**src/rtl/song_sequencer_if.sv**
```systemverilog
// Control, ROM and tone-generator signals of the song sequencer.
// The slave side is the sequencer; the master side is the mode controller plus the song ROM.
interface song_sequencer_if #(
  parameter int unsigned ADDR_BITS = 6
);
  logic                 start;
  logic                 stop;
  logic                 pause;
  logic [1:0]           song_sel;
  logic [ADDR_BITS+1:0] rom_addr;
  logic [11:0]          rom_data;
  logic                 tone_en;
  logic [2:0]           tone_note;
  logic [1:0]           tone_oct;
  logic [6:0]           led;
  logic                 busy;
  logic                 done;
  logic [ADDR_BITS-1:0] note_idx;

  modport master (
    output start, stop, pause, song_sel, rom_data,
    input  rom_addr, tone_en, tone_note, tone_oct, led, busy, done, note_idx
  );

  modport slave (
    input  start, stop, pause, song_sel, rom_data,
    output rom_addr, tone_en, tone_note, tone_oct, led, busy, done, note_idx
  );
endinterface

```
**src/rtl/song_sequencer.sv**
```systemverilog
// Song player: fetches ROM entries, times each note and the trailing gap from a ms tick,
// and drives the tone generator and note LEDs.
module song_sequencer #(
  parameter int unsigned TICK_DIV  = 100000,
  parameter int unsigned UNIT_MS   = 125,
  parameter int unsigned GAP_MS    = 20,
  parameter int unsigned ADDR_BITS = 6
) (
  input logic             clk,
  input logic             rst_n,
  song_sequencer_if.slave bus
);
  localparam int unsigned PW = (TICK_DIV > 1) ? $clog2(TICK_DIV) : 1;
  localparam int unsigned MW = 16;
  localparam logic [PW-1:0]        PRE_LAST = PW'(TICK_DIV - 1);
  localparam logic [ADDR_BITS-1:0] IDX_LAST = '1;

  typedef enum logic [2:0] {
    S_IDLE, S_FETCH, S_LATCH, S_PLAY, S_GAP, S_DONE
  } state_t;

  state_t               state_q, state_d;
  logic [1:0]           song_q,  song_d;
  logic [ADDR_BITS-1:0] idx_q,   idx_d;
  logic [PW-1:0]        pre_q,   pre_d;
  logic [MW-1:0]        ms_q,    ms_d;
  logic [2:0]           note_q,  note_d;
  logic [1:0]           oct_q,   oct_d;
  logic                 done_q,  done_d;
  logic                 tick;
  logic                 unused_rom_bits;

  assign unused_rom_bits = ^bus.rom_data[2:0];

  // State and datapath registers
  always_ff @(posedge clk or negedge rst_n) begin
    if (!rst_n) begin
      state_q <= S_IDLE;
      song_q  <= '0;
      idx_q   <= '0;
      pre_q   <= '0;
      ms_q    <= '0;
      note_q  <= '0;
      oct_q   <= '0;
      done_q  <= 1'b0;
    end else begin
      state_q <= state_d;
      song_q  <= song_d;
      idx_q   <= idx_d;
      pre_q   <= pre_d;
      ms_q    <= ms_d;
      note_q  <= note_d;
      oct_q   <= oct_d;
      done_q  <= done_d;
    end
  end

  // Next-state, prescaler and ms-counter logic; pause freezes everything outside IDLE
  always_comb begin
    state_d = state_q;
    song_d  = song_q;
    idx_d   = idx_q;
    pre_d   = pre_q;
    ms_d    = ms_q;
    note_d  = note_q;
    oct_d   = oct_q;
    tick    = 1'b0;

    if ((state_q == S_PLAY || state_q == S_GAP) && !bus.pause) begin
      tick  = (pre_q == PRE_LAST);
      pre_d = tick ? '0 : pre_q + PW'(1);
    end

    if (bus.stop) begin
      state_d = S_IDLE;
    end else if (state_q == S_IDLE) begin
      if (bus.start) begin
        song_d  = bus.song_sel;
        idx_d   = '0;
        state_d = S_FETCH;
      end
    end else if (!bus.pause) begin
      case (state_q)
        S_FETCH: state_d = S_LATCH;
        S_LATCH: begin
          note_d = bus.rom_data[11:9];
          oct_d  = (bus.rom_data[8:7] == 2'd3) ? 2'd1 : bus.rom_data[8:7];
          if (bus.rom_data[6:3] == 4'd0) begin
            state_d = S_DONE;
          end else begin
            ms_d    = MW'(bus.rom_data[6:3]) * MW'(UNIT_MS);
            pre_d   = '0;
            state_d = S_PLAY;
          end
        end
        S_PLAY: begin
          if (tick) begin
            ms_d = ms_q - MW'(1);
            if (ms_q == MW'(1)) begin
              ms_d    = MW'(GAP_MS);
              pre_d   = '0;
              state_d = S_GAP;
            end
          end
        end
        S_GAP: begin
          if (tick) begin
            ms_d = ms_q - MW'(1);
            if (ms_q == MW'(1)) begin
              // The index saturates: a full-length song ends instead of wrapping
              if (idx_q == IDX_LAST) begin
                state_d = S_DONE;
              end else begin
                idx_d   = idx_q + ADDR_BITS'(1);
                state_d = S_FETCH;
              end
            end
          end
        end
        S_DONE:  state_d = S_IDLE;
        default: state_d = S_IDLE;
      endcase
    end

    done_d = (state_d == S_DONE) && (state_q != S_DONE);
  end

  // Output decode from registered state and note registers
  assign bus.rom_addr  = {song_q, idx_q};
  assign bus.note_idx  = idx_q;
  assign bus.busy      = (state_q != S_IDLE);
  assign bus.done      = done_q;
  assign bus.tone_en   = (state_q == S_PLAY) && (note_q != 3'd0) && !bus.pause;
  assign bus.tone_note = (state_q != S_IDLE) ? note_q : 3'd0;
  assign bus.tone_oct  = (state_q != S_IDLE) ? oct_q : 2'd0;
  assign bus.led       = (state_q == S_PLAY && note_q != 3'd0) ?
                         7'(7'd1 << (note_q - 3'd1)) : 7'd0;
endmodule
```
**src/flat_wrapper.sv**
```systemverilog
// flat-port wrapper written by rule: the top's interface ports become plain ports
module song_sequencer_flat 
#(
  parameter int unsigned TICK_DIV  = 100000,
  parameter int unsigned UNIT_MS   = 125,
  parameter int unsigned GAP_MS    = 20,
  parameter int unsigned ADDR_BITS = 6
)
  (clk, rst_n, bus_start, bus_stop, bus_pause, bus_song_sel, bus_rom_data, bus_rom_addr, bus_tone_en, bus_tone_note, bus_tone_oct, bus_led, bus_busy, bus_done, bus_note_idx);
  song_sequencer_if #(.ADDR_BITS(ADDR_BITS)) bus_i ();
  input logic clk;
  input logic rst_n;
  input wire logic [$bits(bus_i.start)-1:0] bus_start;
  input wire logic [$bits(bus_i.stop)-1:0] bus_stop;
  input wire logic [$bits(bus_i.pause)-1:0] bus_pause;
  input wire logic [$bits(bus_i.song_sel)-1:0] bus_song_sel;
  input wire logic [$bits(bus_i.rom_data)-1:0] bus_rom_data;
  output wire logic [$bits(bus_i.rom_addr)-1:0] bus_rom_addr;
  output wire logic [$bits(bus_i.tone_en)-1:0] bus_tone_en;
  output wire logic [$bits(bus_i.tone_note)-1:0] bus_tone_note;
  output wire logic [$bits(bus_i.tone_oct)-1:0] bus_tone_oct;
  output wire logic [$bits(bus_i.led)-1:0] bus_led;
  output wire logic [$bits(bus_i.busy)-1:0] bus_busy;
  output wire logic [$bits(bus_i.done)-1:0] bus_done;
  output wire logic [$bits(bus_i.note_idx)-1:0] bus_note_idx;
  assign bus_i.start = bus_start;
  assign bus_i.stop = bus_stop;
  assign bus_i.pause = bus_pause;
  assign bus_i.song_sel = bus_song_sel;
  assign bus_i.rom_data = bus_rom_data;
  assign bus_rom_addr = bus_i.rom_addr;
  assign bus_tone_en = bus_i.tone_en;
  assign bus_tone_note = bus_i.tone_note;
  assign bus_tone_oct = bus_i.tone_oct;
  assign bus_led = bus_i.led;
  assign bus_busy = bus_i.busy;
  assign bus_done = bus_i.done;
  assign bus_note_idx = bus_i.note_idx;
  song_sequencer #(.TICK_DIV(TICK_DIV), .UNIT_MS(UNIT_MS), .GAP_MS(GAP_MS), .ADDR_BITS(ADDR_BITS)) u_core (.clk(clk), .rst_n(rst_n), .bus(bus_i));
endmodule
```
**config.mk**
```make
export PLATFORM = asap7
export DESIGN_NAME = song_sequencer_flat
export DESIGN_NICKNAME = d
export VERILOG_FILES = /design/src/rtl/song_sequencer_if.sv /design/src/rtl/song_sequencer.sv /design/src/flat_wrapper.sv
export SDC_FILE = /design/constraint.sdc
export NUM_CORES = 1
export LEC_CHECK = 0
export BUFFER_PORTS_ARGS = -buffer_cell BUFx2_ASAP7_75t_R
export CAP_MARGIN = 20
export CORE_MARGIN = 2.5
export CORE_UTILIZATION = 57
export CORNER = BC
export CTS_CLUSTER_DIAMETER = 30
export DETAILED_ROUTE_END_ITERATION = 8
export HOLD_SLACK_MARGIN = 10.0
export PLACE_DENSITY_LB_ADDON = 0.1
export SETUP_SLACK_MARGIN = 5.0
export SLEW_MARGIN = 40
export SYNTH_ARGS = -nofsm -noshare
export SYNTH_HDL_FRONTEND = slang
export SYNTH_SLANG_ARGS = --single-unit
```
**constraint.sdc**
```tcl
# times in ps, capacitances in fF
create_clock -name clk -period 270 [get_ports clk]
set_input_delay 54 -clock clk [delete_from_list [all_inputs] [get_ports clk]]
set_output_delay 54 -clock clk [all_outputs]
set_load 1 [all_outputs]
```
==> impl_metrics.py, run 1 <==
metrics = {
    "routing": {
        "routed_wl_um": 1178,
        "m3_length_um": 574,
        "highest_layer": "M5",
        "via_per_inst": 7.587,
        "drtIter0Drc": 123,
        "wl_per_cell_um": 2.070,
        "drc": 0,
        "vias": 4317,
        "wl_m2_um": 459,
        "antenna_left": 0,
        "route.m4.wl_um": 119,
        "drt_first_pass_iters": 4,
    },
    "placed_design": {
        "port_buffers": 44,
        "dp_hpwl_um": 877.8,
        "pre_cts_ws_ps": 13.90,
        "gp_congestion": 0.5701,
        "place_inst": 554,
    },
    "power": {
        "p_int_uw": 574.7,
        "swShare": 0.3969,
        "p_sw_uw": 378.3,
        "power.leakage_nw": 32.44,
        "vdd_drop_max_v": 0.004277,
        "p_clk_frac": 0.139,
        "powerDensity_nw_per_um2": 15400,
        "comb_power_share": 0.378,
        "seqPwrFrac": 0.483,
    },
    "sta": {
        "setup_slack_ps": 6.990,
        "fin_tns_setup_ps": 0,
        "hold_viol_final": 0,
        "max_freq_ghz": 3.802,
        "finalSetupViolations": 0,
        "worstMarginPinSlew_ps": 165.2,
        "drv_slew": 0,
        "maxSlewHeadroom": 0.4837,
        "rsz0062_at_grt": "yes",
        "period_share": 0.9741,
        "hold_slack_ps": 18.32,
        "fin_crit_ps": 263.0,
        "worst_clock_skew_ps": 7.053,
    },
    "logic_synthesis": {
        "ys.flop_type": "DFFASRHQNx1",
        "synthCells": 407,
        "synth_top_area_share": 0.3489,
        "avgSynthCellArea_um2": 0.1335,
        "ys_seq_area_frac": 0.3489,
        "yosysUniqueCellTypes": 43,
        "syn_area_um2": 54.33,
        "synth-seq-cells": 50,
        "yosysWarnings": 1,
        "synth-async-reset-ratio": 1.000,
        "synth_top_cell_by_area": "DFFASRHQNx1",
        "synthTopCellsByArea": "DFFASRHQNx1 (35%), AND3x1 (4.3%), AO21x1 (4.0%), BUFx2 (3.9%), NAND2x1 (3.7%)",
    },
    "critical_path": {
        "required_ps": 300,
        "startpoint_type": "flip-flop",
        "worstPathArrival_ps": 293,
        "critPathKind": "flip-flop to flip-flop",
        "worstPathMaxFanout": 10,
        "crit_path_end_kind": "flip-flop",
    },
    "finish": {
        "drive_gt1_frac": 0.3186,
        "area_delta_synth_final_pct": 13.96,
        "fin_nets": 518,
        "layoutNonFillerInstCount": 569,
        "fin_util": 0.6740,
        "diodes": 0,
        "num-fill-cells": 517,
    },
    "flow_run": {
        "max_cap_viol_count": 0,
    },
    "die": {
        "coreArea_um2": 91.85,
        "die_h_um": 14.76,
        "initial_utilization": 0.5914,
        "row_count": 35,
        "die_area_um2": 217.9,
        "die_w_um": 14.76,
        "ios": 48,
    },
    "global_route": {
        "grt_max_degree": 51,
        "grt_remaining_overflow": 0,
        "grt_first_pass_wirelength_um": 1870,
        "grt_pass1_vias": 3792,
        "grtUsageTotal": 0.06403,
    },
    "clock_network": {
        "clk_latency_ps": 46,
        "cts_buffer_depth": 2,
        "cts_buffers": 5,
        "h-tree-depth": 2,
        "tritoncts": "built",
        "cts_root_buffer": "BUFx2",
        "clkSinkCount": 50,
        "path_clk_slew_ps": 41,
    },
    "worst_hold_path": {
        "worstHoldPathType": "input port to flip-flop",
    },
    "outcome": {
        "outcome": "finished clean",
    },
}
-- logic make-up (layout without fill, tap and decap cells) --
kind of cell	after synthesis	count (layout)	share of synthesized area
AO/OA/AOI/OAI	112	112	0.2539
AND/OR/NAND/NOR	162	162	0.2866
XOR/XNOR	8	8	0.02362
flip-flops	50	50	0.3489
buffers and inverters	73	116	0.08239
adder cells (fa/ha/maj)	1	1	0.003757
other	1	50	0.0008052
-- worst paths after layout --
check / startpoint / to / slack, ps / cells after the start
min: bus_rom_data[10] / u_core.note_q[1]$_DFFE_PN0P_ / 18 / 2
max reg2reg: u_core.pre_q[10]$_DFF_PN0_ / u_core.ms_q[5]$_DFFE_PN0P_ / 7 / 7
max in group asynchronous: rst_n / u_core.ms_q[1]$_DFFE_PN0P_ / 198 / 1
max: u_core.pre_q[10]$_DFF_PN0_ / u_core.ms_q[5]$_DFFE_PN0P_ / 7 / 7
min in group asynchronous: rst_n / u_core.bus.note_idx[1]$_DFFE_PN0P_ / 34 / 1
min reg2reg: u_core.oct_q[1]$_DFFE_PN0P_ / u_core.oct_q[1]$_DFFE_PN0P_ / 40 / 1
-- cells in the mapped netlist (5+ instances only) --
library cell and count:
AOI21x1 5, AND5x1 8, OAI22x1 12, OR3x1 19, INVx1 38, AND3x1 27
XOR2x2 6, OR2x2 5, NAND2x1 23, DFFASRHQNx1 50, AND2x2 17, BUFx2 29
OR4x1 9, OR5x1 10, OA21x2 16, NOR2x1 16, AND4x1 15, OAI21x1 11
AO21x1 25, AND3x2 6, OA211x2 14
-- state kept, by name, summed over array words and instances, names as in the netlist --
signal               cells
u_core.bus.done          1
u_core.bus.note_idx      6
u_core.ms_q             16
u_core.note_q            3
u_core.oct_q             2
u_core.pre_q            17
u_core.song_q            2
u_core.state_q           3
-- worst max-delay path, cell delays in order, from the launching register on --
cell and delay [ps]:
DFFASRHQNx1 52, OR2x2 23, OR5x1 33, OR5x1 45
OR2x2 32, AO21x1 20, BUFx3 23, OAI22x1 16
-- per-layer routing --
layer	up-vias	track usage
M7	-	0
M4	23	0.01556
M5	0	0.01118
M3	291	0.1263
M2	2389	0.1566
M1	1614	-
M6	0	0
-- metrics by stage --
| stage | power, mW | instance area (µm²) |
|---|---|---|
| CTS | 0.9510 | 61.44 |
| floorplan | 0.7458 | 56.47 |
| global route | 0.9866 | 61.91 |
| global placement | 0.8160 | 60.57 |
| finish | 0.9531 | 61.91 |
| detailed placement | 0.8223 | 60.57 |
-- power by group through the flow --
stage / clock (mW) / sequential [mW] / combinational (mW)
floorplan: 0 / 0.442 / 0.304
global placement: 0 / 0.466 / 0.350
detailed placement: 0 / 0.467 / 0.355
CTS: 0.133 / 0.458 / 0.360
global route: 0.140 / 0.466 / 0.380
finish: 0.132 / 0.460 / 0.360
-- timing repair --
item	4_1_cts	5_1_grt
gates resized for setup	0	1
setup buffers	3	4
gates cloned	0	0
hold buffers	0	0
setup endpoints to repair	8	9
-- cell usage in the layout (no fill, tap or decap), types with 2 or more instances in the layout --
master,instances
OR4x1,9
OA211x2,14
AND3x1,27
INVx3,2
OR2x2,5
INVx1,38
AOI221x1,4
AND2x2,17
OA21x2,16
BUFx2,49
NAND2x2,2
AND4x1,15
OR5x1,10
AO21x1,25
AND3x2,6
XNOR2x2,2
OA33x2,2
AO221x1,4
AOI21x1,5
TIEHIx1,50
AND2x4,4
AO211x2,2
AO32x1,3
DFFASRHQNx1,50
AOI22x1,4
XOR2x2,6
AO22x1,4
AND5x1,8
OR3x1,19
BUFx3,25
NAND2x1,22
OAI22x1,12
NOR2x1,16
OAI21x1,11
-- area by class of cell --
type | count | area [µm²] | share of cell area
Multi-Input combinational cell | 283 | 30.91 | 0.4993
Clock inverter | 3 | 0.2479 | 0.004004
Timing Repair Buffer | 70 | 5.540 | 0.08950
Sequential cell | 50 | 18.95 | 0.3062
Clock buffer | 5 | 0.3645 | 0.005888
Inverter | 38 | 1.662 | 0.02685
Tie cell | 50 | 2.187 | 0.03533
Tap cell | 70 | 2.041 | 0.03297
(Power assumes the default switching activity.)
==> run 2: changes to the inputs <==
- CAP_MARGIN: 20 -> 40
- PLACE_DENSITY: not set -> 0.84
- PLACE_DENSITY_LB_ADDON: 0.1 -> not set
==> run 2 against run 1 <==
Against the previous run:
- critical path depth did not move
- register-to-register slack improved by 7 ps
- utilization rose by 0.46 points
- critical path type unchanged
- fmax rose by 2.8%
==> impl_metrics.py, run 2 (synthesis gave the netlist of run 1 again) <==
metrics = {
    "placed_design": {
        "dp_hpwl_um": 858.9,
        "gp_congestion": 0.6342,
        "port_buffers": 44,
    },
    "clock_network": {
        "clkSinkCount": 50,
        "cts_buffer_depth": 2,
        "clk_latency_ps": 44,
        "cts_root_buffer": "BUFx2",
        "tritoncts": "built",
        "h-tree-depth": 2,
        "cts_buffers": 5,
        "path_clk_slew_ps": 35,
    },
    "sta": {
        "max_freq_ghz": 3.909,
        "hold_slack_ps": 20.16,
        "fin_crit_ps": 255.8,
        "drv_slew": 0,
        "worstMarginPinSlew_ps": 161.8,
        "worst_clock_skew_ps": 5.416,
        "maxSlewHeadroom": 0.4945,
        "period_share": 0.9476,
        "finalSetupViolations": 0,
        "hold_viol_final": 0,
        "rsz0062_at_grt": "no",
        "fin_tns_setup_ps": 0,
    },
    "die": {
        "die_area_um2": 217.9,
        "die_w_um": 14.76,
        "die_h_um": 14.76,
        "initial_utilization": 0.5914,
        "coreArea_um2": 91.85,
        "row_count": 35,
        "ios": 48,
    },
    "worst_hold_path": {
        "worstHoldPathType": "input port to flip-flop",
        "min-delay-start": "bus_rom_data[10]",
    },
    "flow_run": {
        "max_cap_viol_count": 0,
    },
    "power": {
        "vdd_drop_max_v": 0.005148,
        "power.leakage_nw": 32.99,
        "powerDensity_nw_per_um2": 15340,
    },
    "finish": {
        "mostFrequentLayoutCells": "DFFASRHQNx1 (50), TIEHIx1 (50), BUFx2 (49)",
        "top_register": "u_core.pre_q",
        "diodes": 0,
        "largest_reg_flops": 17,
        "num-fill-cells": 488,
        "drive_gt1_frac": 0.3241,
        "fin_nets": 522,
        "area_delta_synth_final_pct": 14.73,
    },
    "critical_path": {
        "cp-startpoint": "u_core.pre_q[10]$_DFF_PN0_",
        "worstPathArrival_ps": 286,
        "worstPathMaxFanout": 6,
        "critPathKind": "flip-flop to flip-flop",
        "crit_path_end_kind": "flip-flop",
        "startpoint_type": "flip-flop",
        "required_ps": 300,
        "r2r_start": "u_core.pre_q[10]$_DFF_PN0_",
    },
    "routing": {
        "drtIter0Drc": 73,
        "wl_per_cell_um": 1.983,
        "via_per_inst": 7.440,
        "routed_wl_um": 1136,
        "vias": 4263,
        "antenna_left": 0,
        "drt_first_pass_iters": 4,
        "drc": 0,
    },
    "global_route": {
        "grt_pass1_vias": 3824,
        "grt_first_pass_wirelength_um": 1854,
        "grtUsageTotal": 0.06257,
        "grt_remaining_overflow": 0,
        "grt_max_degree": 51,
    },
    "outcome": {
        "outcome": "finished clean",
    },
}
run 2: cell types whose count changed in the layout (fill, tap and decap cells not counted), sizes merged:
cell	change
INV	-1
BUF	+5
run 2: power by group:
part | internal [mW] | switching, mW | total, mW | leakage [nW]
Sequential | 0.346 | 0.112 | 0.458 | 5.60
Combinational | 0.194 | 0.165 | 0.360 | 26.9
Clock | 0.0466 | 0.0926 | 0.139 | 0.468
run 2: critical path, cell delays in order, from the launching register on:
cell and delay [ps]:
DFFASRHQNx1 50, OR2x2 23, OR5x1 33, OR5x1 46
OR2x2 26, BUFx3 18, AO221x1 32, OAI22x1 13
run 2: final cells by class:
class                   count  area, µm²  share of cell area
inverters                  38      1.662             0.02667
clock inverters             2     0.1458            0.002339
clock buffers               6     0.5395            0.008655
tie cells                  50      2.187             0.03509
well taps                  70      2.041             0.03275
flip-flops and latches     50      18.95              0.3041
multi-input cells         283      30.91              0.4959
repair buffers             74      5.890             0.09450
run 2: path summary, 6_finish.rpt:
path                       slack (ps)  cells after the start                            endpoint
max in group asynchronous         199                      1          u_core.ms_q[2]$_DFFE_PN0P_
min in group asynchronous          35                      1  u_core.bus.note_idx[0]$_DFFE_PN0P_
hold / removal                     20                      2        u_core.note_q[1]$_DFFE_PN0P_
hold reg to reg                    40                      1         u_core.oct_q[1]$_DFFE_PN0P_
setup reg to reg                   14                      7         u_core.ms_q[11]$_DFFE_PN0P_
setup / recovery                   14                      7         u_core.ms_q[11]$_DFFE_PN0P_
run 2: repair_timing:
item                       4_1_cts  5_1_grt
setup buffers                    2        3
hold buffers                     0        0
setup endpoints to repair        4        6
resized for setup                1        0
run 2: per-layer routing:
layer	global-route usage	vias up	routed length [µm]
M7	0	-	0
M6	0	0	0
M5	0.01789	0	37
M4	0.01501	29	132
M3	0.1195	283	538
M2	0.1518	2329	427
M1	-	1622	-
run 2: per-stage QoR:
stage                     power [mW]  worst slack [ps]  area [µm²]  instances    util
final                         0.9564             14.16       62.33        573  0.6786
after floorplan               0.7458             28.87       56.47        456       -
after global routing          0.9924             7.613       62.33        573  0.6786
after CTS                     0.9541             10.93       62.01        570  0.6751
after global placement        0.8119             21.52       61.09        560  0.6651
after detailed placement      0.8185             18.91       61.09        560  0.6651
==> run 3: changes to the inputs <==
- REMOVE_ABC_BUFFERS: not set -> 1
==> run 3 against run 2 <==
Against the previous run:
- highest routed layer unchanged
- power fell by 0.80%
- worst hold slack lost 0.87 ps
- register-to-register slack hardly changed
- critical path depth is the same
- non-clock buffer count rose by 1
- wire length increased by 5.6%
==> impl_metrics.py, run 3 (synthesis gave the netlist of run 1 again) <==
metrics = {
    "outcome": {
        "outcome": "finished clean",
    },
    "power": {
        "powerDensity_nw_per_um2": 15210,
        "p_clk_frac": 0.136,
        "swShare": 0.3957,
        "power.leakage_nw": 33.19,
        "seqPwrFrac": 0.491,
        "comb_power_share": 0.374,
        "vdd_drop_max_v": 0.003999,
        "p_sw_uw": 375.4,
        "p_int_uw": 573.3,
    },
    "finish": {
        "num-fill-cells": 516,
        "diodes": 0,
        "fin_nets": 523,
        "fin_util": 0.6790,
        "mostFrequentLayoutCells": "BUFx2 (50), DFFASRHQNx1 (50), TIEHIx1 (50)",
        "area_delta_synth_final_pct": 14.81,
        "drive_gt1_frac": 0.3254,
        "largest_reg_flops": 17,
        "top_register": "u_core.pre_q",
        "finalInstanceArea_um2": 62.37,
    },
    "routing": {
        "routed_wl_um": 1200,
        "m3_length_um": 592,
        "wl_m2_um": 390,
        "drtIter0Drc": 113,
        "drt_first_pass_iters": 4,
        "antenna_left": 0,
        "drc": 0,
        "route.m4.wl_um": 173,
        "wl_per_cell_um": 2.091,
        "via_per_inst": 7.770,
        "vias": 4460,
    },
    "clock_network": {
        "tritoncts": "built",
        "clk_latency_ps": 45,
        "cts_buffers": 5,
        "cts_buffer_depth": 2,
        "cts_root_buffer": "BUFx2",
        "path_clk_slew_ps": 38,
        "hold_buffers": 0,
        "clkSinkCount": 50,
        "h-tree-depth": 2,
    },
    "critical_path": {
        "reg2reg_slack_ps": 15,
        "rr_worst_depth": 7,
        "required_ps": 300,
        "critPathKind": "flip-flop to flip-flop",
        "r2r_start": "u_core.pre_q[10]$_DFF_PN0_",
        "rr_endpoint": "u_core.ms_q[3]$_DFFE_PN0P_",
        "startpoint_type": "flip-flop",
        "worstSetupEndpoint": "u_core.ms_q[3]$_DFFE_PN0P_",
        "crit_path_end_kind": "flip-flop",
        "worstPathMaxFanout": 10,
        "cp-startpoint": "u_core.pre_q[10]$_DFF_PN0_",
        "worstPathArrival_ps": 285,
    },
    "die": {
        "ios": 48,
        "initial_utilization": 0.5914,
        "die_area_um2": 217.9,
        "die_h_um": 14.76,
        "die_w_um": 14.76,
        "coreArea_um2": 91.85,
        "row_count": 35,
    },
    "sta": {
        "hold_viol_final": 0,
        "period_share": 0.9450,
        "finalSetupViolations": 0,
        "worstMarginPinSlew_ps": 169.7,
        "rsz0062_at_grt": "no",
        "worst_clock_skew_ps": 6.463,
        "fin_crit_ps": 255.2,
        "fin_tns_setup_ps": 0,
        "max_freq_ghz": 3.919,
        "drv_slew": 0,
        "maxSlewHeadroom": 0.4696,
    },
    "flow_run": {
        "max_cap_viol_count": 0,
    },
    "placed_design": {
        "dp_hpwl_um": 905,
        "placed_area_um2": 61.15,
        "port_buffers": 44,
        "gp_congestion": 0.5829,
    },
    "global_route": {
        "grt_max_degree": 51,
        "grtUsageTotal": 0.06568,
        "grt_remaining_overflow": 0,
        "grt_pass1_vias": 4032,
        "grt_first_pass_wirelength_um": 1916,
    },
    "worst_hold_path": {
        "worstHoldPathType": "input port to flip-flop",
    },
}
## run 3: changes by cell type in the layout (fill, tap and decap cells not counted)
cell     previous run  this run
INVx4               0         1
INVx3               2         1
BUFx8               1         0
AND3x2              6         7
OR2x2               5         4
OR2x6               0         1
BUFx3              29        30
NAND2x1            22        23
AND3x1             27        26
BUFx2              49        50
NAND2x2             2         1
## run 3: worst min-delay path by stage
stage                     cells past startpoint  slack, ps                   startpoint                            to
after floorplan                               0         37                        rst_n     u_core.bus.done$_DFF_PN0_
after global placement                        1         39  u_core.oct_q[1]$_DFFE_PN0P_   u_core.oct_q[1]$_DFFE_PN0P_
after detailed placement                      1         40  u_core.oct_q[1]$_DFFE_PN0P_   u_core.oct_q[1]$_DFFE_PN0P_
after CTS                                     2         19             bus_rom_data[10]  u_core.note_q[1]$_DFFE_PN0P_
after global routing                          2         16              bus_song_sel[1]  u_core.song_q[1]$_DFFE_PN0P_
final                                         2         19              bus_song_sel[1]  u_core.song_q[1]$_DFFE_PN0P_
## run 3: metal layers
metal,GRT usage,share of wire,up-vias
M1,-,-,1624
M7,0,0,-
M3,0.1329,0.49,370
M5,0.01733,0.036,0
M2,0.1385,0.33,2427
M4,0.03075,0.14,39
M6,0,0,0
## run 3: power by group through the flow
stage / combinational [mW] / sequential [mW] / clock, mW
detailed placement: 0.348 / 0.472 / 0
global placement: 0.342 / 0.469 / 0
finish: 0.354 / 0.466 / 0.129
CTS: 0.352 / 0.464 / 0.131
floorplan: 0.252 / 0.465 / 0
global route: 0.370 / 0.472 / 0.137
## run 3: worst max-delay path: stages, from the launching register on
cell and delay, ps:
DFFASRHQNx1 51, OR2x2 23, OR5x1 33, OR5x1 48
OR2x6 28, AO21x1 17, BUFx3 23, OAI22x1 15
## run 3: layout make-up
class	count	area, µm²	share of cell area
Tap cell	70	2.041	0.03273
Inverter	38	1.662	0.02665
Tie cell	50	2.187	0.03506
Clock buffer	6	0.4374	0.007013
Multi-Input combinational cell	283	30.95	0.4963
Timing Repair Buffer	75	5.978	0.09584
Sequential cell	50	18.95	0.3039
Clock inverter	2	0.1604	0.002571
## run 3: timing repair
action,CTS,global route
pin swaps,0,1
endpoints found under the setup margin,9,9
gates resized for setup,0,2
setup buffers,3,3
## run 3: metrics by stage
step | worst slack [ps] | total power, mW | instances | hold slack (ps)
floorplan | -12.75 | 0.7166 | 421 | 37.10
global placement | 19.88 | 0.8113 | 560 | 39.42
detailed placement | 17.84 | 0.8202 | 560 | 40.15
CTS | 5.016 | 0.9471 | 571 | 18.80
global route | 8.009 | 0.9798 | 574 | 16.41
finish | 14.84 | 0.9487 | 574 | 19.29
